`src/rtl/seq_div16_pkg.sv`:
```
// Shared types and constants for the seq_div16 restoring divider.
package div_pkg;

  localparam int unsigned DIV_W = 16;
  localparam int unsigned CNT_W = $clog2(DIV_W);

  localparam logic [DIV_W-1:0] DBZ_QUOT = 16'hFFFF;
  localparam logic [DIV_W-1:0] SMIN     = 16'h8000;

  typedef enum logic [1:0] {
    IDLE = 2'd0,
    RUN  = 2'd1,
    DONE = 2'd2
  } div_state_t;

endpackage

```
`src/rtl/seq_div16_if.sv`:
```
// Divide request/result bundle between the control unit (master) and seq_div16 (slave).
interface seq_div16_if
  import div_pkg::*;
#(
  parameter int unsigned W = DIV_W
);

  logic         start;
  logic         is_signed;
  logic [W-1:0] dividend;
  logic [W-1:0] divisor;
  logic         busy;
  logic         done;
  logic [W-1:0] quotient;
  logic [W-1:0] remainder;
  logic         dbz;
  logic         ovfl;

  modport master (
    output start, is_signed, dividend, divisor,
    input  busy, done, quotient, remainder, dbz, ovfl
  );

  modport slave (
    input  start, is_signed, dividend, divisor,
    output busy, done, quotient, remainder, dbz, ovfl
  );

endinterface

```
`src/rtl/seq_div16_step.sv`:
```
// One restoring shift-subtract step: 17-bit trial subtract, yields next partial remainder and quotient bit.
module div_step
  import div_pkg::*;
#(
  parameter int unsigned W = DIV_W
) (
  input  logic [W-1:0] prem,
  input  logic         q_msb,
  input  logic [W-1:0] dmag,
  output logic [W-1:0] rem_nxt,
  output logic         q_bit
);

  logic [W:0] trial;

  assign trial   = {prem, q_msb} - {1'b0, dmag};
  assign q_bit   = ~trial[W];
  assign rem_nxt = q_bit ? trial[W-1:0] : {prem[W-2:0], q_msb};

endmodule

```
`src/rtl/seq_div16.sv`:
```
// Multi-cycle 16-bit restoring divider with start/busy/done handshake.
// Signed operation is built only when DIV_SIGNED_EN is defined.
module seq_div16
  import div_pkg::*;
#(
  parameter int unsigned WIDTH = DIV_W
) (
  input logic        clk,
  input logic        rst_n,
  seq_div16_if.slave bus
);

  div_state_t       state;
  logic [CNT_W-1:0] cnt;
  logic [WIDTH-1:0] prem;
  logic [WIDTH-1:0] q;
  logic [WIDTH-1:0] dmag;

  logic             busy_r, done_r, dbz_r, ovfl_r;
  logic [WIDTH-1:0] quot_r, rem_r;

  logic             accept;
  logic [WIDTH-1:0] a_mag, b_mag;
  logic [WIDTH-1:0] rem_nxt, q_nxt, q_fix, r_fix;
  logic             q_bit, ovfl_cap;

  assign accept = ((state == IDLE) || (state == DONE)) && bus.start;

  div_step #(.W(WIDTH)) u_step (
    .prem    (prem),
    .q_msb   (q[WIDTH-1]),
    .dmag    (dmag),
    .rem_nxt (rem_nxt),
    .q_bit   (q_bit)
  );

  assign q_nxt = {q[WIDTH-2:0], q_bit};

`ifdef DIV_SIGNED_EN
  logic neg_q, neg_r, ovfl_pend;
  logic sgn_a, sgn_b;

  assign sgn_a = bus.is_signed & bus.dividend[WIDTH-1];
  assign sgn_b = bus.is_signed & bus.divisor[WIDTH-1];
  assign a_mag = sgn_a ? ('0 - bus.dividend) : bus.dividend;
  assign b_mag = sgn_b ? ('0 - bus.divisor)  : bus.divisor;

  // Signs are latched at accept so the step datapath only ever sees magnitudes.
  always_ff @(posedge clk) begin
    if (!rst_n) begin
      neg_q     <= 1'b0;
      neg_r     <= 1'b0;
      ovfl_pend <= 1'b0;
    end else if (accept) begin
      neg_q     <= sgn_a ^ sgn_b;
      neg_r     <= sgn_a;
      ovfl_pend <= bus.is_signed && (bus.dividend == SMIN) && (bus.divisor == '1);
    end
  end

  assign q_fix    = neg_q ? ('0 - q_nxt)   : q_nxt;
  assign r_fix    = neg_r ? ('0 - rem_nxt) : rem_nxt;
  assign ovfl_cap = ovfl_pend;
`else
  logic unused_sign;

  assign unused_sign = bus.is_signed;
  assign a_mag       = bus.dividend;
  assign b_mag       = bus.divisor;
  assign q_fix       = q_nxt;
  assign r_fix       = rem_nxt;
  assign ovfl_cap    = 1'b0;
`endif

  always_ff @(posedge clk) begin
    if (!rst_n) begin
      state  <= IDLE;
      cnt    <= '0;
      prem   <= '0;
      q      <= '0;
      dmag   <= '0;
      busy_r <= 1'b0;
      done_r <= 1'b0;
      dbz_r  <= 1'b0;
      ovfl_r <= 1'b0;
      quot_r <= '0;
      rem_r  <= '0;
    end else begin
      done_r <= 1'b0;
      case (state)
        IDLE, DONE: begin
          if (bus.start) begin
            dbz_r  <= 1'b0;
            ovfl_r <= 1'b0;
            if (bus.divisor == '0) begin
              quot_r <= DBZ_QUOT;
              rem_r  <= bus.dividend;
              dbz_r  <= 1'b1;
              done_r <= 1'b1;
              busy_r <= 1'b0;
              state  <= DONE;
            end else begin
              prem   <= '0;
              q      <= a_mag;
              dmag   <= b_mag;
              cnt    <= '1;
              busy_r <= 1'b1;
              state  <= RUN;
            end
          end else begin
            state <= IDLE;
          end
        end
        RUN: begin
          prem <= rem_nxt;
          q    <= q_nxt;
          cnt  <= cnt - 1'b1;
          if (cnt == '0) begin
            quot_r <= q_fix;
            rem_r  <= r_fix;
            ovfl_r <= ovfl_cap;
            busy_r <= 1'b0;
            done_r <= 1'b1;
            state  <= DONE;
          end
        end
        default: state <= IDLE;
      endcase
    end
  end

  assign bus.busy      = busy_r;
  assign bus.done      = done_r;
  assign bus.quotient  = quot_r;
  assign bus.remainder = rem_r;
  assign bus.dbz       = dbz_r;
  assign bus.ovfl      = ovfl_r;

endmodule
```
`src/flat_wrapper.sv`:
```
// flat-port wrapper written by rule: the top's interface ports become plain ports
module seq_div16_flat import div_pkg::*;
#(
  parameter int unsigned WIDTH = DIV_W
)
  (clk, rst_n, bus_start, bus_is_signed, bus_dividend, bus_divisor, bus_busy, bus_done, bus_quotient, bus_remainder, bus_dbz, bus_ovfl);
  seq_div16_if bus_i ();
  input logic clk;
  input logic rst_n;
  input wire logic [$bits(bus_i.start)-1:0] bus_start;
  input wire logic [$bits(bus_i.is_signed)-1:0] bus_is_signed;
  input wire logic [$bits(bus_i.dividend)-1:0] bus_dividend;
  input wire logic [$bits(bus_i.divisor)-1:0] bus_divisor;
  output wire logic [$bits(bus_i.busy)-1:0] bus_busy;
  output wire logic [$bits(bus_i.done)-1:0] bus_done;
  output wire logic [$bits(bus_i.quotient)-1:0] bus_quotient;
  output wire logic [$bits(bus_i.remainder)-1:0] bus_remainder;
  output wire logic [$bits(bus_i.dbz)-1:0] bus_dbz;
  output wire logic [$bits(bus_i.ovfl)-1:0] bus_ovfl;
  assign bus_i.start = bus_start;
  assign bus_i.is_signed = bus_is_signed;
  assign bus_i.dividend = bus_dividend;
  assign bus_i.divisor = bus_divisor;
  assign bus_busy = bus_i.busy;
  assign bus_done = bus_i.done;
  assign bus_quotient = bus_i.quotient;
  assign bus_remainder = bus_i.remainder;
  assign bus_dbz = bus_i.dbz;
  assign bus_ovfl = bus_i.ovfl;
  seq_div16 #(.WIDTH(WIDTH)) u_core (.clk(clk), .rst_n(rst_n), .bus(bus_i));
endmodule
```
`config.mk`:
```
export PLATFORM = ihp-sg13g2
export DESIGN_NAME = seq_div16_flat
export DESIGN_NICKNAME = d
export VERILOG_FILES = /design/src/rtl/seq_div16_pkg.sv /design/src/rtl/seq_div16_if.sv /design/src/rtl/seq_div16_step.sv /design/src/rtl/seq_div16.sv /design/src/flat_wrapper.sv
export SDC_FILE = /design/constraint.sdc
export NUM_CORES = 1
export LEC_CHECK = 0
export BUFFER_PORTS_ARGS = -buffer_cell sg13g2_buf_2
export CAP_MARGIN = 30
export CORE_ASPECT_RATIO = 1.5
export CORE_MARGIN = 25
export CORE_UTILIZATION = 59
export DETAILED_ROUTE_END_ITERATION = 6
export PLACE_DENSITY = 0.9
export SETUP_SLACK_MARGIN = 0.2
export SYNTH_ARGS = -nofsm -noshare
export SYNTH_HDL_FRONTEND = slang
export SYNTH_HIERARCHICAL = 1
export SYNTH_SLANG_ARGS = --single-unit
```
`constraint.sdc`:
```
create_clock -name clk -period 3.52 [get_ports clk]
set_clock_uncertainty 0.1 [all_clocks]
set_input_delay 0.352 -clock clk [delete_from_list [all_inputs] [get_ports clk]]
set_output_delay 0.352 -clock clk [all_outputs]
set_load 0.01 [all_outputs]
```
-- After elaboration in Yosys (flattened, before gate mapping)
Index checks and enable logic that the tools add are counted.
- input port bits: 36
- memories: 0
- output and inout bits: 36
- latch bits: 0
- memory bits (read-only): 0
- word-level logic and storage cells: 63
- register bits: 90
- RAM bits: 0
- add/subtract/negate cells: 2
- multiply operators: 0
- mux-type cells: 32
- equal/unequal tests: 6
- reduce and logical (&&, ||, !) cells: 10
- magnitude comparators: 0
- divide/modulo/power cells: 0
- bitwise logic cells: 2
- shift-type cells: 0
- operators with widths (cell ; count):
    16-bit two-way mux ; 11
    16-bit case mux with 2 select lines ; 4
    17-bit by 16-bit subtractor with 17-bit output ; 1
    16-bit logical NOT ; 1
    3-bit AND reduction ; 3
    4-bit two-way mux ; 2
    4-bit case mux with 2 select lines ; 1
    1-bit two-way mux ; 7
    2-bit two-way mux ; 3
    1-bit case mux with 2 select lines ; 3
    4-bit logical NOT ; 1
    2-bit by 1-bit != test with 1-bit output, second input constant ; 2
    2-bit != test, second input constant ; 2
    2-bit case mux with 2 select lines ; 1
    4-bit AND reduction ; 1
    4-bit by 1-bit subtractor with 4-bit output, second input constant ; 1
    2-bit by 1-bit == test with 1-bit output, second input constant ; 1
    2-bit == test, second input constant ; 1
    2-bit logical NOT ; 1
    1-bit inverter ; 2
    2-bit AND reduction ; 1
    2-bit nonzero test ; 1
    2-bit OR reduction ; 1

-- Longest topological paths before layout
Gate-level depths: netlist (run 1).
- word-level depth: 4
- depth in mapped cells: 15
- depth with buffers taken out: 13

-- Modules after synthesis
Netlist (run 1), hierarchy kept.
- by module, submodules not included (module ; times used ; area each (um^2) ; cells each):
    seq_div16 ; 1 ; 7789.2 ; 469
    div_step ; 1 ; 2278.9 ; 208

-- Worst setup path before layout (run 1)
No wires, ideal clock.
- kind: register to register
- start: reg u_core.prem[5]
- end: reg u_core.rem_r[6] (netlist: u_core/bus.remainder[6])
- period minus slack after synthesis: 2121 ps
- arrival: 1883 ps
- path buffers: 2
- library setup time: 138 ps
- required time: 3282 ps
- stages on the path, launching flop included: 16
- setup slack: 1399 ps
- cells stage by stage: dfrbpq_1 -> xor2_1 -> or2_2 -> nor4_1 -> o21ai_1 -> nand3_1 -> nand3b_1 -> a221oi_1 -> or4_1 -> buf_8 -> buf_16 -> mux2_1 -> xnor2_1 -> and2_1 -> a21oi_1 -> a221oi_1
- word-level cells in the longest chain between the ends: 4
- RTL lines (element ; line ; RTL):
    start: declaration ; seq_div16.sv:15 ; logic [WIDTH-1:0] prem;
    start signal: assignment ; seq_div16.sv:115 ; prem <= rem_nxt;
    17-bit by 16-bit subtractor with 17-bit output ; seq_div16_step.sv:16 ; assign trial = {prem, q_msb} - {1'b0, dmag};
    16-bit two-way mux (*) ; seq_div16_step.sv:18 ; assign rem_nxt = q_bit ? trial[W-1:0] : {prem[W-2:0], q_msb};
    via u_core.r_fix[6] ; seq_div16.sv:24 ; logic [WIDTH-1:0] rem_nxt, q_nxt, q_fix, r_fix;
    16-bit two-way mux (*) ; seq_div16.sv:118 ; if (cnt == '0) begin
    16-bit case mux with 2 select lines (*) ; seq_div16.sv:90 ; case (state)
    end signal: assignment ; seq_div16.sv:97 ; rem_r <= bus.dividend;
    end signal: assignment ; seq_div16.sv:120 ; rem_r <= r_fix;
    end: declaration ; seq_div16.sv:20 ; logic [WIDTH-1:0] quot_r, rem_r;
The timed path passes the listed nets; every way through them passes the cells marked *. The select of a mux whose other input is x is not followed.
A chain may end at the register's enable or synchronous reset.

-- Worst setup path after layout (run 1)
- start: reg u_core.prem[5]
- end: reg u_core.rem_r[2] (netlist: u_core/bus.remainder[2])
- word-level cells in the longest chain between the ends: 4
- RTL lines (element ; line):
    17-bit by 16-bit subtractor with 17-bit output ; seq_div16_step.sv:16
    16-bit two-way mux ; seq_div16_step.sv:18
    via u_core.r_fix[2] ; seq_div16.sv:24
    16-bit two-way mux ; seq_div16.sv:118
    16-bit case mux with 2 select lines ; seq_div16.sv:90
The timed path passes the listed nets, and every way through them passes these cells. The select of a mux whose other input is x is not followed.

==> metrics.cfg, run 1 <==
[routing]
wl_metal4_um=1605
vias_per_cell=6.266
ant_nets=0
metal2Wirelength_um=11670
post_drt_wl_per_cell_um=23.89
metal3_length_um=7640
num_vias=5489
drt_iter0_drc=561
dr.pass1.iters=4
remaining_drc_errors=0
wirelength_um=20930

[cells_and_area]
syn_to_final_growth_pct=20.22
num_antenna_cells=0
layout_common_cells=a21oi_1 (98), o21ai_1 (92), dfrbpq_1 (89), tiehi (89), buf_2 (69)
num-nets-final=907
regArea_um2=4360
fillers=724
multi_input_area_um2=5000
drive_above_1_share=0.1221
final_common_cell=a21oi_1

[synth]
ys_seq_area_frac=0.4331
ys_warn_count=5
syn_inst=677
synth_seq_cells=89
avgSynthCellArea_um2=14.87
synth_area_um2=10070
synth-main-ff-cell=dfrbpq_1
synth_cell_types=40

[grt]
grt_overflow=0
grt_max_degree=17
grt_pass1_wl_um=33030
grt_pass1_vias=5180
antenna_found_initial=0
grtUsageTotal=0.08744

[pwr]
leakagePower_nw=349.2
irDropWorstVdd_mv=2.289
pwr-share-seq=0.510
switching_power_w=0.0006074
internal_power_w=0.002360
power.density_nw_per_um2=245.2
power_frac_comb=0.156
clkPwrFrac=0.334
swShare=0.2047

[floorplan]
placementRows=41
chipWidth_um=156.7
die-area_um2=32900
io_pins=72
die_h_um=210.0
coreArea_um2=16440
initial_core_util=0.6124
tapCellCount=0

[worst_setup_path]
crit_chain=xor2_1 -> or2_2 -> nor4_1 -> o21ai_1 -> nand3_1 -> nand3b_1 -> a221oi_1 -> or4_1 -> buf_1 -> mux2_2 -> xnor2_1 -> and2_1 -> a21oi_1 -> a221oi_1
worstPathArrival_ps=2830
rr_startpoint=u_core/prem[5]$_SDFFE_PN0P_
reg2regPathDepth=14
worstPathMaxFanout=8
crit_type=reg -> reg
slowest_stage=dfrbpq_1
required_ps=3560
crit_path_max_incr_delay_ps=270
critPathMostFrequentCell=a221oi_1
worstReg2RegEnd=u_core/bus.remainder[2]$_SDFFE_PN0P_
worst_setup_path_start_kind=flop
rrSetupSlack_ps=730
critPathCaptureType=flop

[outcome]
outcome=complete, but fails checks
violations=max-fanout violations

[clock_tree]
worstSkewPairLatency_ps=300
cts_setup_buffers=0
cts.sinks=89
cts_tree=built
numCtsBuffers=17
clk_pin_slew_ps=30
root_buffer=buf_8
htree_levels=4
cts_buffer_depth=2
cts_resized=0
cts-hold-fix-buffers=0

[sta]
drv_fanout=1
drv_slew=0
rsz0062_at_grt=no
clock.fmax_ghz=0.3582
whs_ps=147.3
timing.final.crit_share=0.7931
slew_headroom=0.8583
setup_tns_ps=0
fin_crit_ps=2792
hold_viol=0
setup_violations=0
tightest_slew_ps=355.4

[min_path]
hold_path_class=in -> reg
hold_path.startpoint=bus_divisor[13]
whs_path_depth=3
worstHoldEndpoint=u_core/dmag[13]$_SDFFE_PN0P_

[placement]
io_buffers=69
post-dp-hpwl_um=16780
place_congestion=0.5261

[flow_run]
max_cap_viol_count=0

==> synthesized netlist by cell type (2+ instances only) <==
library cell,count,area share
a21oi_1,98,0.088
o21ai_1,92,0.083
dfrbpq_1,89,0.43
nand2_1,58,0.042
nor2_1,47,0.034
and2_1,37,0.033
inv_1,35,0.019
buf_1,29,0.021
a221oi_1,27,0.039
nand3_1,22,0.020
xnor2_1,21,0.030
nand2b_1,17,0.015
buf_2,12,0.011
nor2b_1,11,0.0099
xor2_1,9,0.013
mux2_2,8,0.016
mux2_1,7,0.013
nand3b_1,7,0.0088
nor3_1,7,0.0063
nand4_1,5,0.0054
buf_8,4,0.0094
nor4_2,4,0.0087
a21o_1,3,0.0038
nor4_1,3,0.0032
or3_1,3,0.0038
or3_2,3,0.0043
or4_1,3,0.0043
buf_4,2,0.0029
or2_1,2,0.0018
or2_2,2,0.0022
==> worst max path at each step <==
stage	start	end	cells past startpoint
4_1_cts	u_core/prem[5]$_SDFFE_PN0P_	u_core/bus.remainder[2]$_SDFFE_PN0P_	14
5_1_grt	u_core/prem[5]$_SDFFE_PN0P_	u_core/bus.remainder[2]$_SDFFE_PN0P_	14
3_5_place_dp	u_core/prem[5]$_SDFFE_PN0P_	u_core/bus.remainder[2]$_SDFFE_PN0P_	14
6_report	u_core/prem[5]$_SDFFE_PN0P_	u_core/bus.remainder[2]$_SDFFE_PN0P_	14
3_3_place_gp	u_core/prem[5]$_SDFFE_PN0P_	u_core/bus.remainder[4]$_SDFFE_PN0P_	14
2_1_floorplan	u_core/prem[5]$_SDFFE_PN0P_	u_core/bus.remainder[6]$_SDFFE_PN0P_	15
==> stage by stage <==
stage	setup slack [ps]	instances	total power [W]	area, um2	util
finish	728.4	876	0.002968	12100	0.7362
global route	514.8	876	0.003072	12100	0.7362
CTS	764.4	876	0.002971	12100	0.7362
detailed placement	768.0	852	0.001974	11320	0.6883
global placement	992.1	852	0.001952	11320	0.6883
floorplan	1399	765	0.001878	10710	-
==> worst max-delay path, delay by kind of cell, from the launching register on <==
kind	cells	cell delay (ps)
AOI/OAI and AO/OA	4	600
xor gates and xnor gates	2	250
buffers and inverters	1	220
DFF	1	270
muxes	1	230
and+or+nand+nor	6	950
==> flip-flops by register name, indices dropped and copies added (netlist names) <==
name / flops
u_core/state: 2
u_core/bus.quotient: 16
u_core/bus.busy: 1
u_core/bus.dbz: 1
u_core/bus.remainder: 16
u_core/q: 16
u_core/bus.done: 1
u_core/prem: 16
u_core/dmag: 16
u_core/cnt: 4
==> power groups by stage <==
stage                     sequential [W]  combinational (W)  clock [W]
after floorplan                  0.00152           0.000362          0
after global placement           0.00152           0.000432          0
after detailed placement         0.00152           0.000450          0
after CTS                        0.00151           0.000455    0.00100
after global routing             0.00152           0.000508    0.00104
final                            0.00151           0.000463   0.000992
==> metal layers <==
layer / part of all wire / GRT usage / vias up
Metal5: 0.00091 / 0 / -
Metal4: 0.077 / 0.003117 / 2
Metal3: 0.37 / 0.1123 / 311
Metal2: 0.56 / 0.2484 / 2449
Metal1: - / - / 2727
==> area by class of cell <==
cell class              count  area share
inverters                  35     0.01574
flip-flops and latches     89      0.3602
repair buffers            136     0.09189
tie cells                  90     0.05396
clock buffers              17     0.06191
multi-input cells         502      0.4131
clock inverters             7    0.003148
==> kinds of logic after synthesis <==
| group | count (synthesis) | share of synthesized area |
|---|---|---|
| AO/OA/AOI/OAI | 221 | 0.2154 |
| XOR/XNOR | 30 | 0.04325 |
| buffers and inverters | 84 | 0.06884 |
| flip-flops | 89 | 0.4331 |
| multiplexers | 15 | 0.02847 |
| other | 2 | 0.001442 |
| AND/OR/NAND/NOR | 236 | 0.2096 |
No activity file was read; power rests on OpenSTA's default activity.
==> inputs of run 2 (changes only) <==
CORE_UTILIZATION = 53   (was 59)
PLACE_DENSITY = 0.86   (was 0.9)
clock period = 2.4 ns   (was 3.52 ns; I/O delays follow)
==> run 2 against run 1 <==
The run still ends with max-fanout violations unresolved; register-to-register slack worse by 670 ps; die area grew 8.1%; critical path depth is 2 higher; critical path type unchanged; critical endpoint is now u_core/bus.remainder[13]$_SDFFE_PN0P_; highest routed layer unchanged.
==> metrics.cfg, run 2 (same netlist as run 1, synthesis figures left out) <==
[cells_and_area]
final_common_cell=buf_1
fillers=921  ; +27%
fin_util=0.6765  ; -0.05978
regArea_um2=4371  ; +0.25%
syn_to_final_growth_pct=24.98
layout_common_cells=buf_1 (105), o21ai_1 (92), a21oi_1 (89), tiehi (89), dfrbpq_1 (83)
final_area_um2=12580  ; +4.0%
num_antenna_cells=0  ; unchanged
num-nets-final=950  ; +4.7%
drive_above_1_share=0.1545  ; +0.03237
multi_input_area_um2=5097  ; +1.9%

[pwr]
irDropWorstVdd_mv=4.966  ; +120%
power.density_nw_per_um2=352.0  ; +44%
leakagePower_nw=451.4  ; +29%

[routing]
vias_per_cell=5.992  ; -4.4%
ant_nets=0  ; unchanged
post_drt_wl_per_cell_um=22.88  ; -4.2%
wirelength_um=21030  ; +0.48%
dr.pass1.iters=4  ; unchanged
num_vias=5507  ; +0.33%
wl_metal4_um=1527  ; -4.9%
drt_iter0_drc=497  ; -11%
remaining_drc_errors=0  ; unchanged
metal2Wirelength_um=11610  ; -0.51%
metal3_length_um=7887  ; +3.2%

[floorplan]
tapCellCount=0  ; unchanged
placementRows=44  ; +7.3%
initial_core_util=0.5413  ; -0.07114
chipWidth_um=162.5  ; +3.8%
die-area_um2=35560  ; +8.1%
die_h_um=218.8  ; +4.2%
coreArea_um2=18600  ; +13%
io_pins=72  ; unchanged

[clock_tree]
cts_buffer_depth=2  ; unchanged
cts-hold-fix-buffers=0  ; unchanged
clk_pin_slew_ps=30  ; about the same
cts.sinks=89  ; unchanged
htree_levels=4  ; unchanged
root_buffer=buf_8
numCtsBuffers=17  ; unchanged
cts_tree=built
worstSkewPairLatency_ps=290  ; about the same

[worst_setup_path]
rrSetupSlack_ps=60  ; -670 ps
critPathMostFrequentCell=a221oi_1
worstPathMaxFanout=8  ; unchanged
critPathTopFamily=compound AO/OA/AOI/OAI gates
worstPathArrival_ps=2400  ; -430 ps
slowest_stage=or4_1
crit_path_max_incr_delay_ps=290  ; +20 ps
required_ps=2460  ; -1100 ps
cp_num_buf_inv=4  ; +3
critPathCaptureType=flop
crit_chain=nand2b_1 -> a221oi_1 -> buf_1 -> nor3_2 -> o21ai_1 -> buf_4 -> a21o_1 -> a221oi_1 -> or4_1 -> buf_8 -> buf_1 -> mux2_2 -> nand4_1 -> and2_2 -> a21oi_2 -> a221oi_1
worst_setup_path_start_kind=flop
crit_type=reg -> reg

[grt]
grt_max_degree=17  ; unchanged
grt_pass1_vias=5076  ; -2.0%
antenna_found_initial=0  ; unchanged
grt_overflow=0  ; unchanged
grt_pass1_wl_um=32490  ; -1.6%
grtUsageTotal=0.07927  ; -0.008173

[sta]
setup_violations=0  ; unchanged
timing.final.crit_share=0.9769  ; +0.1839
setup_tns_ps=0  ; unchanged
slew_headroom=0.8008  ; -0.05742
drv_fanout=1  ; unchanged
fin_crit_ps=2345  ; -447.0 ps
drv_slew=0  ; unchanged
tightest_slew_ps=499.4  ; +144.0 ps
clock.fmax_ghz=0.4265  ; +19%
hold_viol=0  ; unchanged
rsz0062_at_grt=yes

[placement]
post-dp-hpwl_um=16250  ; -3.2%
place_congestion=0.5125  ; -2.6%
io_buffers=69  ; unchanged
dpl_cell_area_um2=11450  ; +1.2%

[flow_run]
max_cap_viol_count=0  ; unchanged

[outcome]
outcome=complete, but fails checks
violations=max-fanout violations

[min_path]
hold_path_class=in -> reg

-- run 2: cell count changes in the layout (fill, tap and decap cells not counted), sizes merged --
| cell | before | now |
|---|---|---|
| buf | 153 | 196 |
-- run 2: repair_timing --
| item | CTS | global route |
|---|---|---|
| pin swaps | 8 | 25 |
| gates resized for setup | 8 | 28 |
| setup buffers | 15 | 12 |
| endpoints found under the setup margin | 25 | 31 |
-- run 2: report_power, final --
| part | internal [W] | switching [W] | total (W) |
|---|---|---|---|
| combinational | 0.000356 | 0.000398 | 0.000753 |
| clock | 0.00101 | 0.000454 | 0.00146 |
| sequential | 0.00216 | 0.0000600 | 0.00222 |
| total | 0.00352 | 0.000912 | 0.00443 |
-- run 2: area by class of cell --
type	count	share of cell area
Multi-Input combinational cell	502	0.4050
Sequential cell	89	0.3474
Timing Repair Buffer	179	0.1178
Clock inverter	7	0.003028
Clock buffer	17	0.05955
Inverter	35	0.01528
Tie cell	90	0.05191
-- run 2: routing by layer --
layer   part of all wire  vias up  track usage
Metal4             0.073        4     0.002779
Metal5           0.00038        -            0
Metal1                 -     2811            -
Metal2              0.55     2411       0.2236
Metal3              0.38      281       0.1042
-- run 2: tightest hold or removal path: stages --
cell,delay (ps)
buf_2,70
nand2_1,40
a21oi_1,50
-- run 2: final timing paths --
path                                   startpoint                                     to  cells past startpoint
min                                bus_divisor[5]            u_core/dmag[5]$_SDFFE_PN0P_                      3
min reg2reg  u_core/bus.quotient[15]$_SDFFE_PN0P_   u_core/bus.quotient[15]$_SDFFE_PN0P_                      2
max reg2reg           u_core/dmag[0]$_SDFFE_PN0P_  u_core/bus.remainder[13]$_SDFFE_PN0P_                     16
max                   u_core/dmag[0]$_SDFFE_PN0P_  u_core/bus.remainder[13]$_SDFFE_PN0P_                     16
-- run 2: through the flow --
stage | std cells | hold WS, ps | setup slack (ps) | total power, W
floorplan | 765 | 172.1 | 278.6 | 0.002754
global placement | 868 | 176.2 | 175.2 | 0.002895
detailed placement | 868 | 178.4 | 141.8 | 0.002913
CTS | 907 | 15.74 | 202.3 | 0.004413
global route | 919 | 23.70 | -40.53 | 0.004592
finish | 919 | 33.06 | 55.36 | 0.004429
